## config.mk

```make
export PLATFORM = asap7
export DESIGN_NAME = serial_adder
export DESIGN_NICKNAME = d
export VERILOG_FILES = /design/src/rtl/arith_pkg.sv /design/src/rtl/full_adder.sv /design/src/rtl/serial_adder.sv
export SDC_FILE = /design/constraint.sdc
export NUM_CORES = 1
export LEC_CHECK = 0
export ABC_AREA = 0
export BUFFER_PORTS_ARGS = -buffer_cell BUFx2_ASAP7_75t_R
export CORE_MARGIN = 1
export CORE_UTILIZATION = 50
export CORNER = TC
export CTS_CLUSTER_SIZE = 40
export DETAILED_ROUTE_END_ITERATION = 8
export PLACE_DENSITY_LB_ADDON = 0.05
export SLEW_MARGIN = 20
export SYNTH_ARGS = -nofsm -noshare
export SYNTH_HDL_FRONTEND = slang
export SYNTH_SLANG_ARGS = --single-unit
```

## constraint.sdc

```tcl
# times in ps, capacitances in fF
create_clock -name clk -period 680 [get_ports clk]
set_input_delay 136 -clock clk [delete_from_list [all_inputs] [get_ports clk]]
set_output_delay 136 -clock clk [all_outputs]
set_load 1 [all_outputs]
```

## src/rtl/arith_pkg.sv

```systemverilog
// Shared arithmetic-library definitions: sequencer state encoding and
// an elaboration-time log2 helper for sizing counters.
package arith_pkg;

    typedef enum logic [1:0] {
        IDLE = 2'd0,
        RUN  = 2'd1,
        DONE = 2'd2
    } serial_state_t;

    function automatic int unsigned clog2(input int unsigned n);
        int unsigned r;
        r = 0;
        for (int unsigned i = 0; i < 32; i++) begin
            if ((64'd1 << i) < 64'(n)) begin
                r = i + 1;
            end
        end
        return r;
    endfunction

endpackage

```

## src/rtl/full_adder.sv

```systemverilog
// Single-bit full adder cell from the arithmetic library.
module full_adder (
    input  logic a,
    input  logic b,
    input  logic cin,
    output logic s,
    output logic cout
);

    assign s    = a ^ b ^ cin;
    assign cout = (a & b) | (cin & (a ^ b));

endmodule

```

## src/rtl/serial_adder.sv

```systemverilog
// Bit-serial adder/subtractor: one full_adder cell time-shared over WIDTH
// cycles, with start/ready/done handshake and signed-overflow flag.
module serial_adder
    import arith_pkg::*;
#(
    parameter int unsigned WIDTH = 8
) (
    input  logic             clk,
    input  logic             rst,
    input  logic             start,
    output logic             ready,
    input  logic [WIDTH-1:0] a,
    input  logic [WIDTH-1:0] b,
    input  logic             cin,
    input  logic             sub,
    output logic [WIDTH-1:0] sum,
    output logic             cout,
    output logic             ovf,
    output logic             done
);

    localparam int unsigned     CW      = (clog2(WIDTH) < 1) ? 1 : clog2(WIDTH);
    localparam logic [CW-1:0]   BIT_PRE = CW'(WIDTH - 2);
    localparam logic [CW-1:0]   BIT_MSB = CW'(WIDTH - 1);

    serial_state_t    state_q, state_d;
    logic [WIDTH-1:0] a_sh_q, a_sh_d;
    logic [WIDTH-1:0] b_sh_q, b_sh_d;
    logic             carry_q, carry_d;
    logic [CW-1:0]    cnt_q, cnt_d;
    logic             c_msb_q, c_msb_d;
    logic [WIDTH-1:0] sum_q, sum_d;
    logic             cout_q, cout_d;
    logic             ovf_q, ovf_d;

    logic             fa_s;
    logic             fa_cout;

    full_adder fa0 (
        .a    (a_sh_q[0]),
        .b    (b_sh_q[0]),
        .cin  (carry_q),
        .s    (fa_s),
        .cout (fa_cout)
    );

    // The A shift register doubles as the internal result register: each sum
    // bit enters at the MSB as the consumed operand bit leaves at the LSB.
    always_comb begin
        state_d = state_q;
        a_sh_d  = a_sh_q;
        b_sh_d  = b_sh_q;
        carry_d = carry_q;
        cnt_d   = cnt_q;
        c_msb_d = c_msb_q;
        sum_d   = sum_q;
        cout_d  = cout_q;
        ovf_d   = ovf_q;

        case (state_q)
            IDLE: begin
                if (start) begin
                    state_d = RUN;
                    a_sh_d  = a;
                    b_sh_d  = b ^ {WIDTH{sub}};
                    carry_d = cin ^ sub;
                    cnt_d   = '0;
                end
            end
            RUN: begin
                a_sh_d  = {fa_s, a_sh_q[WIDTH-1:1]};
                b_sh_d  = {1'b0, b_sh_q[WIDTH-1:1]};
                carry_d = fa_cout;
                cnt_d   = cnt_q + CW'(1);
                if (cnt_q == BIT_PRE) begin
                    c_msb_d = fa_cout;
                end
                if (cnt_q == BIT_MSB) begin
                    state_d = DONE;
                    sum_d   = a_sh_d;
                    cout_d  = fa_cout;
                    ovf_d   = c_msb_q ^ fa_cout;
                end
            end
            DONE: begin
                state_d = IDLE;
            end
            default: begin
                state_d = IDLE;
            end
        endcase
    end

    always_ff @(posedge clk or posedge rst) begin
        if (rst) begin
            state_q <= IDLE;
            a_sh_q  <= '0;
            b_sh_q  <= '0;
            carry_q <= 1'b0;
            cnt_q   <= '0;
            c_msb_q <= 1'b0;
            sum_q   <= '0;
            cout_q  <= 1'b0;
            ovf_q   <= 1'b0;
        end else begin
            state_q <= state_d;
            a_sh_q  <= a_sh_d;
            b_sh_q  <= b_sh_d;
            carry_q <= carry_d;
            cnt_q   <= cnt_d;
            c_msb_q <= c_msb_d;
            sum_q   <= sum_d;
            cout_q  <= cout_d;
            ovf_q   <= ovf_d;
        end
    end

    assign ready = (state_q == IDLE);
    assign done  = (state_q == DONE);
    assign sum   = sum_q;
    assign cout  = cout_q;
    assign ovf   = ovf_q;

endmodule
```

## asap7_excerpts/config.mk

```make
# Some lines of asap7/config.mk
# The design's config.mk overrides what is set with ?=.
export DONT_USE_CELLS          = *x1p*_ASAP7* *xp*_ASAP7*
export DONT_USE_CELLS          += SDF* ICG*
export IO_PLACER_H             ?= M4
export IO_PLACER_V             ?= M5
export MIN_ROUTING_LAYER       ?= M2
export MIN_CLK_ROUTING_LAYER   ?= M4
export MAX_ROUTING_LAYER       ?= M7
```

## asap7_excerpts/tech.lef

```lef
# Some lines of asap7/lef/asap7_tech_1x_201209.lef
LAYER M2
  TYPE ROUTING ;
  DIRECTION HORIZONTAL ;
  WIDTH 0.018 ;
  PITCH 0.045 0.036 ;
END M2
LAYER M3
  TYPE ROUTING ;
  DIRECTION VERTICAL ;
  PITCH 0.036 ;
  WIDTH 0.018 ;
END M3
LAYER M4
  TYPE ROUTING ;
  DIRECTION HORIZONTAL ;
  PITCH 0.048 ;
  WIDTH 0.024 ;
END M4
LAYER M5
  TYPE ROUTING ;
  DIRECTION VERTICAL ;
  PITCH 0.048 ;
  WIDTH 0.024 ;
END M5
LAYER M6
  TYPE ROUTING ;
  DIRECTION HORIZONTAL ;
  PITCH 0.064 ;
  WIDTH 0.032 ;
END M6
LAYER M7
  TYPE ROUTING ;
  DIRECTION VERTICAL ;
  PITCH 0.064 ;
  WIDTH 0.032 ;
  TYPE ROUTING ;
  DIRECTION VERTICAL ;
END M7
# Some lines of asap7/lef/asap7sc7p5t_28_R_1x_220121a.lef
SITE asap7sc7p5t
  CLASS CORE ;
  SIZE 0.054 BY 0.270 ;
END asap7sc7p5t
```

## asap7_excerpts/setRC.tcl

```tcl
# Some lines of asap7/setRC.tcl
# Resistance in kohm and capacitance in fF, per um of wire. Final timing uses extracted values instead.
set_layer_rc -layer M2 -resistance 4.62311E-02 -capacitance 1.84542E-01
set_layer_rc -layer M3 -resistance 3.63251E-02 -capacitance 1.53955E-01
set_layer_rc -layer M4 -resistance 2.03083E-02 -capacitance 1.89434E-01
set_layer_rc -layer M5 -resistance 1.93005E-02 -capacitance 1.71593E-01
set_layer_rc -layer M6 -resistance 1.18619E-02 -capacitance 1.76146E-01
set_layer_rc -layer M7 -resistance 1.25311E-02 -capacitance 1.47030E-01
set_wire_rc -signal -resistance 3.23151E-02 -capacitance 1.73323E-01
set_wire_rc -clock -resistance 5.13971E-02 -capacitance 1.44549E-01
```

## asap7_excerpts/cells.lib

```liberty
/* Excerpt of the cell library that the flow read, with its values unchanged. It holds, for a
   selection of cell families, the type with the most total area after synthesis (run 1). It also
   covers part of the worst setup path after layout (run 1). Some of that path's arcs have their
   delay table, in full. Further tables are examples, with their first few index points only. Units
   and nominal conditions, the same in each file, are given once. Everything else is left out. */
/* asap7/lib/NLDM/asap7sc7p5t_INVBUF_RVT_TT_nldm_220122.lib.gz */
library (asap7sc7p5t_INVBUF_RVT_TT_nldm_211120) {
  delay_model : table_lookup;
  capacitive_load_unit (1,ff);
  leakage_power_unit : "1pW";
  time_unit : "1ps";
  voltage_unit : "1V";
  nom_temperature : 25;
  nom_voltage : 0.7;
  operating_conditions (PVT_0P7V_25C) {
    process : 1;
    temperature : 25;
    voltage : 0.7;
  }
  lu_table_template (delay_template_7x7_x1) {
    variable_1 : input_net_transition;
    variable_2 : total_output_net_capacitance;
  }
  cell (BUFx2_ASAP7_75t_R) {
    area : 0.0729;
    pin (Y) {
      direction : output;
      function : "A";
      timing () {
        related_pin : "A";
        timing_sense : positive_unate;
        timing_type : combinational;
        cell_fall (delay_template_7x7_x1) {
          index_1 ("5, 10, 20, 40, 80, 160, 320");
          index_2 ("1.44, 2.88, 5.76, 11.52, 23.04, 46.08, 92.16");
          values ( \
            "18.469, 21.5177, 26.7805, 36.4587, 55.2937, 92.8053, 167.651", \
            "20.1543, 23.2247, 28.4881, 38.1668, 57.0363, 94.5265, 169.396", \
            "23.8343, 26.8191, 32.0155, 41.7962, 60.6564, 98.2173, 173.081", \
            "30.2713, 33.4216, 38.7057, 48.4234, 67.1997, 104.667, 179.54", \
            "39.1506, 42.5447, 48.1008, 57.9234, 76.8625, 114.324, 189.127", \
            "51.4428, 55.2048, 61.1634, 71.2342, 90.1515, 127.804, 202.553", \
            "67.8243, 72.1925, 78.8022, 89.4095, 108.375, 145.638, 220.33" \
          );
        }
      }
    }
    pin (A) {
      direction : input;
      capacitance : 0.534279;
    }
  }
  cell (INVx1_ASAP7_75t_R) {
    area : 0.04374;
    leakage_power () {
      value : 51.1588;
    }
    pin (Y) {
      direction : output;
      function : "!A";
    }
    pin (A) {
      direction : input;
      capacitance : 0.619928;
    }
  }
}
/* asap7/lib/NLDM/asap7sc7p5t_OA_RVT_TT_nldm_211120.lib.gz */
library (asap7sc7p5t_OA_RVT_TT_nldm_211120) {
  power_lut_template (power_template_7x7_x1) {
    variable_1 : input_transition_time;
    variable_2 : total_output_net_capacitance;
  }
  cell (OA21x2_ASAP7_75t_R) {
    area : 0.10206;
    leakage_power () {
      value : 177.822;
    }
    pin (Y) {
      direction : output;
      function : "(A1 * B) + (A2 * B)";
      internal_power () {
        related_pin : "B";
        when : "(!A1 * A2)";
        rise_power (power_template_7x7_x1) {
          index_1 ("5, 10");
          index_2 ("1.44, 2.88");
          values ( \
            "0.171632, 0.179926", \
            "0.167973, 0.176017" \
          );
        }
      }
    }
    pin (A1) {
      direction : input;
      capacitance : 0.554684;
    }
    pin (A2) {
      direction : input;
      capacitance : 0.584891;
    }
    pin (B) {
      direction : input;
      capacitance : 0.572654;
    }
  }
}
/* asap7/lib/NLDM/asap7sc7p5t_SEQ_RVT_TT_nldm_220123.lib */
library (asap7sc7p5t_SEQ_RVT_TT_nldm_220123) {
  lu_table_template (delay_template_7x7) {
    variable_1 : input_net_transition;
    variable_2 : total_output_net_capacitance;
  }
  power_lut_template (passive_power_template_7x1) {
    variable_1 : input_transition_time;
  }
  cell (DFFASRHQNx1_ASAP7_75t_R) {
    area : 0.37908;
    leakage_power () {
      value : 288.555;
    }
    pin (QN) {
      direction : output;
      function : "IQN";
      timing () {
        related_pin : "CLK";
        timing_sense : non_unate;
        timing_type : rising_edge;
        cell_fall (delay_template_7x7) {
          index_1 ("5, 10, 20, 40, 80, 160, 320");
          index_2 ("0.72, 1.44, 2.88, 5.76, 11.52, 23.04, 46.08");
          values ( \
            "52.3163, 58.133, 67.2161, 80.6453, 102.26, 141.037, 216.121", \
            "54.0278, 59.8579, 68.9454, 82.3745, 103.994, 142.767, 217.848", \
            "57.3852, 63.2169, 72.3062, 85.7377, 107.359, 146.133, 221.215", \
            "63.0432, 68.8819, 77.9739, 91.4094, 113.046, 151.79, 226.828", \
            "71.2421, 77.1001, 86.1947, 99.6339, 121.274, 160.028, 235.072", \
            "82.509, 88.3227, 97.4044, 110.844, 132.466, 171.227, 246.26", \
            "97.6352, 103.419, 112.47, 125.896, 147.549, 186.348, 261.403" \
          );
        }
      }
    }
    pin (CLK) {
      direction : input;
      capacitance : 0.462899;
      internal_power () {
        when : "(!D * !RESETN * !SETN * !QN)";
        rise_power (passive_power_template_7x1) {
          index_1 ("5, 10, 20");
          values ( \
            "0.267014, 0.264108, 0.259228" \
          );
        }
      }
    }
    pin (D) {
      direction : input;
      capacitance : 0.561679;
    }
    pin (RESETN) {
      direction : input;
      capacitance : 0.73979;
    }
    pin (SETN) {
      direction : input;
      capacitance : 1.07945;
    }
    ff (IQN,IQNN) {
      clear : "!SETN";
      clocked_on : "CLK";
      next_state : "!D";
      preset : "!RESETN";
    }
  }
}
/* asap7/lib/NLDM/asap7sc7p5t_SIMPLE_RVT_TT_nldm_211120.lib.gz */
library (asap7sc7p5t_SIMPLE_RVT_TT_nldm_211120) {
  lu_table_template (delay_template_7x7_x1) {
    variable_1 : input_net_transition;
    variable_2 : total_output_net_capacitance;
  }
  cell (AND2x4_ASAP7_75t_R) {
    area : 0.1458;
    pin (Y) {
      direction : output;
      function : "(A * B)";
      timing () {
        related_pin : "B";
        timing_sense : positive_unate;
        timing_type : combinational;
        cell_fall (delay_template_7x7_x1) {
          index_1 ("5, 10, 20, 40, 80, 160, 320");
          index_2 ("2.88, 5.76, 11.52, 23.04, 46.08, 92.16, 184.32");
          values ( \
            "18.3162, 21.3482, 26.6195, 36.3017, 55.1706, 92.8013, 167.824", \
            "19.9531, 23.0185, 28.2811, 37.9827, 56.8738, 94.4759, 169.524", \
            "23.5853, 26.6441, 31.7598, 41.4438, 60.4536, 98.0235, 173.079", \
            "29.9107, 33.0329, 38.357, 48.0821, 66.9339, 104.49, 179.53", \
            "38.7101, 42.114, 47.6299, 57.5061, 76.3985, 113.999, 188.973", \
            "51.1006, 54.7865, 60.7765, 70.838, 89.8479, 127.557, 202.445", \
            "68.4431, 72.7594, 79.2852, 89.8106, 108.917, 146.392, 221.453" \
          );
        }
      }
    }
    pin (A) {
      direction : input;
      capacitance : 1.02282;
    }
    pin (B) {
      direction : input;
      capacitance : 0.986417;
    }
  }
  cell (XNOR2x2_ASAP7_75t_R) {
    area : 0.16038;
    leakage_power () {
      value : 236.537;
    }
    pin (Y) {
      direction : output;
      function : "(A * B) + (!A * !B)";
    }
    pin (A) {
      direction : input;
      capacitance : 0.972655;
    }
    pin (B) {
      direction : input;
      capacitance : 0.940348;
    }
  }
}
```

**Use of the excerpt's cells after synthesis (run 1)**

Instances and area:

| library cell | number | area of all instances (µm²) |
|---|---|---|
| DFFASRHQNx1 | 33 | 12.510 |
| OA21x2 | 20 | 2.041 |
| XNOR2x2 | 10 | 1.604 |
| INVx1 | 34 | 1.487 |
| BUFx2 | 4 | 0.292 |
| AND2x4 | 1 | 0.146 |
| other types (21) | 74 | 7.757 |
| all cells | 176 | 25.836 |

**Slew, load and delay along the final worst setup path (run 1)**

Loads are pin plus wire capacitance. Wire resistance can move a delay away from a plain table lookup.

- Path kind: register -> output
- Launch clock arrival: 49.5 ps

Arcs:

| library cell | arc | transitions | wire delay to the input (ps) | input slew (ps) | fanout | output load (fF) | arc delay (ps) |
|---|---|---|---|---|---|---|---|
| DFFASRHQNx1 | CLK->QN | rise->fall | 0.0 | 28.7 | 22 | 19.68 | 135.6 |
| AND2x4 | B->Y | fall->fall | 0.5 | 154.9 | 2 | 2.87 | 50.2 |
| BUFx2 | A->Y | fall->fall | 0.2 | 14.8 | 1 | 1.24 | 21.5 |

- Arrival: 257.7 ps
- Required time: 544.0 ps
- Slack: 286.3 ps

==> results of run 1 <==
final timing paths:
check                      startpoint        end  slack, ps
min in group asynchronous         rst        ovf        116
hold / removal               cnt_q[2]   cnt_q[2]         68
setup / recovery           state_q[0]      ready        286
max in group asynchronous         rst  b_sh_q[6]        532
setup reg to reg           state_q[0]     sum[1]        352
hold reg to reg              cnt_q[2]   cnt_q[2]         68
final cells by class:
cell class	instances	area (um^2)	area share (%)
tie cells	33	1.44	4.69
clock buffers	7	0.612	1.99
well taps	52	1.52	4.92
multi-input cells	97	10.7	34.9
inverters	35	1.55	5.02
flip-flops and latches	33	12.5	40.6
repair buffers	33	2.42	7.86
critical path, cell delays in order (launching register included):
cell	delay, ps
DFFASRHQNx1	136
AND2x4	50
BUFx2	21
metal layers:
| layer | wire length (um) | vias to the layer above |
|---|---|---|
| M1 | - | 656 |
| M2 | 153 | 936 |
| M3 | 210 | 96 |
| M4 | 36 | 28 |
| M5 | 23 | 0 |
| M6 | 0 | 0 |
| M7 | 0 | - |
logic make-up (layout without fill, tap and decap cells):
logic type | count (synthesis) | in the layout | synth area share, %
buffers and inverters | 45 | 75 | 9.82
AO/OA/AOI/OAI | 43 | 43 | 19.1
AND/OR/NAND/NOR | 43 | 43 | 15.5
flip-flops | 33 | 33 | 48.4
XOR/XNOR | 10 | 10 | 6.21
adder cells (fa/ha/maj) | 1 | 1 | 0.790
other | 1 | 33 | 0.169
power by group through the flow:
stage | clock, mW | sequential, mW | combinational [mW]
after global placement | 0 | 0.117 | 0.118
after floorplan | 0 | 0.109 | 0.111
after detailed placement | 0 | 0.118 | 0.119
after CTS | 0.0323 | 0.116 | 0.120
after global routing | 0.0340 | 0.118 | 0.125
final | 0.0317 | 0.116 | 0.119
metrics by stage:
| stage | utilization (%) | setup WS [ps] |
|---|---|---|
| 2_1_floorplan | - | 406 |
| 3_3_place_gp | 60.3 | 348 |
| 3_5_place_dp | 60.3 | 345 |
| 4_1_cts | 61.5 | 285 |
| 5_1_grt | 61.5 | 276 |
| 6_report | 61.5 | 286 |
cells in the mapped netlist, drive strengths merged:
master     instances
OA21              20
AND3               9
OAI21              3
AO21              10
OA211              1
AND4               2
OR4                2
FA                 1
OR2                2
XNOR2             10
NAND2             14
OR3                1
OA222              8
OAI22              1
DFFASRHQN         33
BUF               10
INV               35
NOR2              10
TIEHI              1
AND2               3
flip-flops by register name (all words and copies together), names as in the netlist:
| signal | cells |
|---|---|
| a_sh_q | 8 |
| b_sh_q | 8 |
| sum | 8 |
| cnt_q | 3 |
| state_q | 2 |
| c_msb_q | 1 |
| carry_q | 1 |
| cout | 1 |
| ovf | 1 |
==> reports/qor.txt, run 1 <==
Flop and latch count out of synthesis: 33
Share of total power in the clock network: 11.9%
Post-Place Cell Area: 30.2 um^2
Width of the die: 9.19 um
Average via count per standard cell: 5.92
Final Routed Wirelength: 424 um
Class of the tightest hold or removal check: reg2reg
Part of the power in registers: 43.5%
Layout overhead on the synthesized area: 19.2%
Post-synth design cell area: 25.8 um^2
Length of the first detailed-routing pass in iterations: 2
Number of vias in the routed layout: 1716
Min Tclk post-route: 394 ps
Number of fill cells in the layout: 285
Quantity of I/O buffers inserted on ports: 32
Final setup violating endpoints: 0
Total power after layout: 0.267 mW
DR DRC count: 0
IR drop worst, VDD: 1.53 mV
Total non-filler cell area in the finished layout: 30.8 um^2
Total negative slack: 0 ps
I/O pin count: 33
Syn Inst Count: 176
Portion of the post-synthesis area used by sequential elements: 48.4%
Largest net degree at the start of global routing: 34
Detailed placement HPWL: 315 um
Routed WL per cell: 1.46 um
Fraction of power spent switching nets: 35.8%
Depth of the worst register-to-register path: 3
Psw: 0.0956 mW
Vertical die dimension: 9.19 um
Cell variety after synth: 27
Leading cell type in the layout, fill and taps excluded: BUFx2
Fraction of layout instances using a drive strength above 1: 37.0%
Maximum capacitance violations: 0
Hold violation count in the final report: 0
CTS clk-pin slew, worst paths: 29 ps
Int Power: 0.171 mW
Standard cell core area: 50.0 um^2
Dominant cells by area after synthesis: DFFASRHQNx1, OA21x2, XNOR2x2, INVx1, OA222x2
Initial Utilization: 51.6%
Post-Place Cells: 283
Setup crit end kind: output port
Total CTS buffers: 5
M2 GRT Util: 13.2%
Result of the run: finished clean
Fin cells: 290
Endpoint arrival time on the critical path: 258 ps
Crit path launch type: flip-flop
Final net count: 260
Number of placement rows: 26
Buffer levels on the longest clock path: 2
Critical setup path kind: reg2out
Share of the synthesized area in the top cell type: 48.4%
Highest-count cells in the layout ignoring fill and taps: BUFx2, INVx1, DFFASRHQNx1, TIEHIx1, OA21x2
Overflow after GRT: 0
H-tree depth reported by CTS: 2
Worst Path Max Fanout: 22
Mean instance size in the synthesized netlist: 0.147 um^2
Unrepaired setup endpoints after global routing: no
Clock latency of the later-clocked register in the worst-skew pair: 50 ps
Number of global-route vias before repair: 1635
Leakage power of the design: 19.3 nW
CTS tree: done
Clock sink count: 33
Quantity of hold-fixing buffers added after cts: 0
Worst hold path depth: 1
GR Util M3: 12.6%
All-layer global routing usage: 6.35%
Data required time of the critical path: 544 ps
Clock root buffer: BUFx2
Combinational cell fraction of total power: 44.7%
Antenna fix cells: 0
Global routing usage on M4: 2.49%
Routability congestion estimate: 0.523
Smallest hold slack: 67.9 ps
Slew @ Worst Pin: 190 ps
Number of gates resized after cts: 0
Post-synth top area cell: DFFASRHQNx1
Busiest layer in global routing: M2
Share of the clock period used by the worst path after layout: 57.9%
Global-route wire length before repair: 698 um
First DRT Iteration DRCs: 50
Maximum clock skew at final layout: 3.77 ps
Number of buffers inserted by post-CTS setup repair: 0
Die footprint: 84.4 um^2
Number of max-slew violations in the final report: 0
Fmax: 2540 MHz
Total power divided by cell area: 8670 nW/um^2
Slew Limit Headroom: 40.7%
Yosys warning count: 1
Post-route ant nets: 0
No activity file was read; power rests on OpenSTA's default activity.
==> inputs of run 2 (changes only) <==
==> constraint.sdc (replaced) <==
# times in ps, capacitances in fF
create_clock -name clk -period 340 [get_ports clk]
set_input_delay 68 -clock clk [delete_from_list [all_inputs] [get_ports clk]]
set_output_delay 68 -clock clk [all_outputs]
set_load 1 [all_outputs]
==> run 2 against run 1 <==
Compared with the run above:
- core utilization rose by 0.82 points
- highest routed layer unchanged
- first-iteration DRC count fell by 80%
- count of clock-buffer cells in the layout rose by 1
==> reports/qor.txt, run 2 (synthesized netlist as in run 1, its figures left out) <==
Crit path largest cell delay: 94 ps (-42 ps)
Number of buffers inserted by post-CTS setup repair: 0 (unchanged)
Final Routed Wirelength: 457 um (+7.8%)
Buffer levels on the longest clock path: 2 (unchanged)
IR drop worst, VDD: 3.22 mV (+110%)
Post-route ant nets: 0 (unchanged)
Width of the die: 9.19 um (unchanged)
Quantity of I/O buffers inserted on ports: 32 (unchanged)
Data required time of the critical path: 272 ps (-272 ps)
All-layer global routing usage: 7.06% (+0.70 points)
Leakage power of the design: 20.0 nW (+3.7%)
Layout overhead on the synthesized area: 20.8%
First DRT Iteration DRCs: 10 (-80%)
Global-route wire length before repair: 774 um (+11%)
Overflow after GRT: 0 (unchanged)
Maximum clock skew at final layout: 5.43 ps (+1.66 ps)
Clock sink count: 33 (unchanged)
Clock latency of the later-clocked register in the worst-skew pair: 52 ps (+2 ps)
Maximum capacitance violations: 0 (unchanged)
CTS clk-pin slew, worst paths: 32 ps (+3 ps)
Origin of the critical flop-to-flop path: cnt_q[0]
CTS tree: done
Number of vias in the routed layout: 1746 (+1.7%)
Cell-by-cell trace of the critical path: INVx1 -> AND2x2 -> BUFx2
Number of global-route vias before repair: 1754 (+7.3%)
Antenna fix cells: 0 (unchanged)
Worst Path Max Fanout: 9 (-59%)
Depth of the worst register-to-register path: 3 (unchanged)
Fraction of layout instances using a drive strength above 1: 37.8% (+0.78 points)
Endpoint arrival time on the critical path: 223 ps (-34 ps)
Total negative slack: 0 ps (unchanged)
Total power divided by cell area: 17800 nW/um^2 (+110%)
Routability congestion estimate: 0.518 (-0.88%)
Register-to-register path setup slack: 91 ps (-260 ps)
DR DRC count: 0 (unchanged)
Cell with the largest stage delay on the worst path: DFFASRHQNx1
Setup crit end kind: output port
Standard cell core area: 50.0 um^2 (unchanged)
Class of the tightest hold or removal check: in2async
Crit path launch type: flip-flop
Worst Setup Slack post-DPL: 96.5 ps (-249 ps)
H-tree depth reported by CTS: 2 (unchanged)
Number of placement rows: 26 (unchanged)
Average via count per standard cell: 5.96 (+0.71%)
Unrepaired setup endpoints after global routing: no
Critical setup path kind: reg2out
Final net count: 262 (+0.77%)
Final setup violating endpoints: 0 (unchanged)
Die footprint: 84.4 um^2 (unchanged)
Total CTS buffers: 5 (unchanged)
Length of the first detailed-routing pass in iterations: 3 (+1)
Vertical die dimension: 9.19 um (unchanged)
Result of the run: finished clean
Hold violation count in the final report: 0 (unchanged)
Min Tclk post-route: 291 ps
Share of the clock period used by the worst path after layout: 85.7%
Total power after layout: 0.555 mW (+110%)
Routed WL per cell: 1.56 um (+6.7%)
Fmax: 3430 MHz
Initial Utilization: 51.6% (unchanged)
Crit path setup slack, layout: 48.7 ps (-238 ps)
Number of max-slew violations in the final report: 0 (unchanged)
Detailed placement HPWL: 337 um (+7.0%)
Largest net degree at the start of global routing: 34 (unchanged)
Slew @ Worst Pin: 98.1 ps (-91.6 ps)
Leading cell type in the layout, fill and taps excluded: BUFx2
Highest-count cells in the layout ignoring fill and taps: BUFx2, INVx1, DFFASRHQNx1, TIEHIx1, OA21x2
Clock root buffer: BUFx2
Quantity of hold-fixing buffers added after cts: 0 (unchanged)
Reg-to-reg critical path endpoint: sum[7]
Number of gates resized after cts: 0 (unchanged)
I/O pin count: 33 (unchanged)
Slew Limit Headroom: 69.4% (+29 points)
==> run 2: critical path: cells and delay by family, from the launching register on <==
kind / cells / cell delay, ps
simple gates: 1 / 28
flops: 1 / 94
buf+inv: 2 / 48
==> run 2: layer usage <==
layer / wire, um / share of wire (%) / track usage (%)
M2: 169 / 37 / 15.1
M3: 223 / 49 / 13.8
M4: 35 / 7.7 / 1.82
M5: 29 / 6.3 / 3.95
M6: 0 / 0 / 0
M7: 0 / 0 / 0
==> run 2: per-stage QoR <==
stage / cells / hold slack [ps] / cell area [um^2] / utilization [%]
final: 293 / 46.5 / 31.2 / 62.4
after global routing: 293 / 46.1 / 31.2 / 62.4
after CTS: 293 / 47.1 / 31.2 / 62.4
after detailed placement: 285 / 68.8 / 30.4 / 60.7
after global placement: 285 / 67.6 / 30.4 / 60.7
after floorplan: 208 / 65.7 / 27.2 / -
==> run 2: worst max-delay path by stage <==
stage / startpoint / to / depth (start not counted)
after global routing: state_q[1] / done / 3
after CTS: state_q[1] / done / 3
after detailed placement: cnt_q[0] / sum[1] / 3
after floorplan: b_sh_q[0] / a_sh_q[7] / 5
after global placement: b_sh_q[0] / a_sh_q[7] / 5
final: state_q[1] / done / 3
==> run 2: layout make-up <==
cell class / count / area (um^2)
fill: 275 / 18.8
multi-input combinational: 97 / 10.7
tie: 33 / 1.44
sequential: 33 / 12.5
timing repair buffer: 35 / 2.60
inverter: 35 / 1.55
tap: 52 / 1.52
clock buffer: 8 / 0.846
==> run 2: power breakdown <==
| part | switching, mW | leakage [nW] | total (mW) | internal, mW |
|---|---|---|---|---|
| Sequential | 0.0404 | 5.60 | 0.224 | 0.183 |
| Combinational | 0.118 | 13.4 | 0.251 | 0.133 |
| Clock | 0.0382 | 1.02 | 0.0805 | 0.0423 |
==> inputs of run 3 (changes only) <==
--- a/config.mk
+++ b/config.mk
@@ -10,6 +10,7 @@
 export CORE_MARGIN = 1
 export CORE_UTILIZATION = 50
 export CORNER = TC
+export CTS_BUF_LIST = BUFx16f_ASAP7_75t_R
 export CTS_CLUSTER_SIZE = 40
 export DETAILED_ROUTE_END_ITERATION = 8
 export PLACE_DENSITY_LB_ADDON = 0.05
==> run 3 against run 2 <==
Compared with the run above:
- sequential cell count did not move
- first-iteration DRC count increased by 50%
- hold slack better by 19 ps
- via count is 0.40% higher
- register-to-register slack barely moved
- count of clock-buffer cells in the layout down 3
- highest routed layer unchanged
==> reports/qor.txt, run 3 (synthesized netlist as in run 1, its figures left out) <==
Quantity of hold-fixing buffers added after cts: 0 (unchanged)
First DRT Iteration DRCs: 15 (+5)
Largest net degree at the start of global routing: 34 (unchanged)
H-tree depth reported by CTS: 2 (unchanged)
Final setup violating endpoints: 0 (unchanged)
Setup crit end kind: output port
Antenna fix cells: 0 (unchanged)
Layout overhead on the synthesized area: 24.3%
Overflow after GRT: 0 (unchanged)
Final Routed Wirelength: 461 um (+0.88%)
Routability congestion estimate: 0.518 (unchanged)
Average via count per standard cell: 5.98 (+0.40%)
Post-Place Cell Area: 30.4 um^2 (unchanged)
Data required time of the critical path: 272 ps (about the same)
DR DRC count: 0 (unchanged)
Total CTS buffers: 5 (unchanged)
Slew Limit Headroom: 69.2% (-0.12 points)
Fraction of layout instances using a drive strength above 1: 37.3% (-0.41 points)
Global-route wire length before repair: 782 um (+1.0%)
Number of max-slew violations in the final report: 0 (unchanged)
Leading cell type in the layout, fill and taps excluded: INVx1
Routed WL per cell: 1.57 um (+0.88%)
Worst Path Max Fanout: 9 (unchanged)
Clock latency of the later-clocked register in the worst-skew pair: 39 ps (-13 ps)
All-layer global routing usage: 7.08% (+0.025 points)
CTS clk-pin slew, worst paths: 10 ps (-22 ps)
Min Tclk post-route: 270 ps (-21.4 ps)
Final net count: 262 (unchanged)
Total power divided by cell area: 19600 nW/um^2 (+10%)
IR drop worst, VDD: 4.44 mV (+38%)
Number of buffers inserted by post-CTS setup repair: 0 (unchanged)
Post-route ant nets: 0 (unchanged)
Highest-count cells in the layout ignoring fill and taps: INVx1, DFFASRHQNx1, TIEHIx1, BUFx2, OA21x2
Number of gates resized after cts: 0 (unchanged)
Die footprint: 84.4 um^2 (unchanged)
Total negative slack: 0 ps (unchanged)
Clock root buffer: BUFx16f
Total power after layout: 0.628 mW (+13%)
Initial Utilization: 51.6% (unchanged)
Detailed placement HPWL: 337 um (unchanged)
Class of the tightest hold or removal check: in2async
Maximum capacitance violations: 0 (unchanged)
Length of the first detailed-routing pass in iterations: 3 (unchanged)
Share of the clock period used by the worst path after layout: 79.4% (-6.3 points)
Number of vias in the routed layout: 1753 (+0.40%)
Result of the run: finished clean
Number of fill cells in the layout: 266 (-3.3%)
Slew @ Worst Pin: 98.4 ps (+0.393 ps)
Clock sink count: 33 (unchanged)
Unrepaired setup endpoints after global routing: no
Number of placement rows: 26 (unchanged)
Leakage power of the design: 21.7 nW (+8.3%)
Number of global-route vias before repair: 1763 (+0.51%)
Width of the die: 9.19 um (unchanged)
Maximum clock skew at final layout: 1.89 ps (-3.54 ps)
Fmax: 3710 MHz (+7.9%)
Crit path launch type: flip-flop
Total non-filler cell area in the finished layout: 32.1 um^2 (+2.9%)
Buffer levels on the longest clock path: 2 (unchanged)
I/O pin count: 33 (unchanged)
CTS tree: done
Hold violation count in the final report: 0 (unchanged)
Endpoint arrival time on the critical path: 202 ps (-21 ps)
Standard cell core area: 50.0 um^2 (unchanged)
Critical setup path kind: reg2out
Quantity of I/O buffers inserted on ports: 32 (unchanged)
Vertical die dimension: 9.19 um (unchanged)
==> run 3: path summary, 6_finish.rpt <==
path / from / endpoint / slack, ps / cells past startpoint
min: rst / a_sh_q[3] / 66 / 3
min in group clk: cnt_q[2] / cnt_q[2] / 68 / 1
max reg2reg: cnt_q[0] / ovf / 92 / 3
min reg2reg: cnt_q[2] / cnt_q[2] / 68 / 1
max in group asynchronous: rst / b_sh_q[7] / 249 / 3
max: state_q[1] / done / 70 / 3
==> run 3: power breakdown <==
| group | switching (mW) | internal, mW | leakage [nW] |
|---|---|---|---|
| logic | 0.118 | 0.133 | 13.4 |
| clock network | 0.0487 | 0.103 | 2.69 |
| registers | 0.0404 | 0.185 | 5.60 |
==> run 3: cell type report <==
cell class	count	area, um^2	area share, %
well taps	52	1.52	4.72
inverters	35	1.55	4.81
clock inverters	3	0.160	0.499
multi-input cells	97	10.7	33.5
flip-flops and latches	33	12.5	38.9
tie cells	33	1.44	4.49
clock buffers	5	1.60	4.99
repair buffers	35	2.60	8.08
==> run 3: layer usage <==
| metal | track usage (%) | routed length, um | vias up |
|---|---|---|---|
| M7 | 0 | 0 | - |
| M6 | 0 | 0 | 0 |
| M5 | 3.65 | 30 | 0 |
| M4 | 1.87 | 34 | 32 |
| M3 | 14.0 | 226 | 101 |
| M2 | 15.2 | 171 | 959 |
| M1 | - | - | 661 |
==> run 3: worst max-delay path, cell delays in order (launching register included) <==
cell and delay, ps:
DFFASRHQNx1 86, INVx1 29, AND2x2 28, BUFx2 19
==> run 3: metrics by stage <==
| step | std cells | util (%) | setup WS [ps] | hold slack (ps) |
|---|---|---|---|---|
| floorplan | 208 | - | 117 | 65.7 |
| global placement | 285 | 60.7 | 103 | 67.6 |
| detailed placement | 285 | 60.7 | 96.5 | 68.8 |
| CTS | 293 | 64.2 | 67.4 | 67.4 |
| global route | 293 | 64.2 | 60.2 | 68.9 |
| finish | 293 | 64.2 | 70.1 | 66.0 |
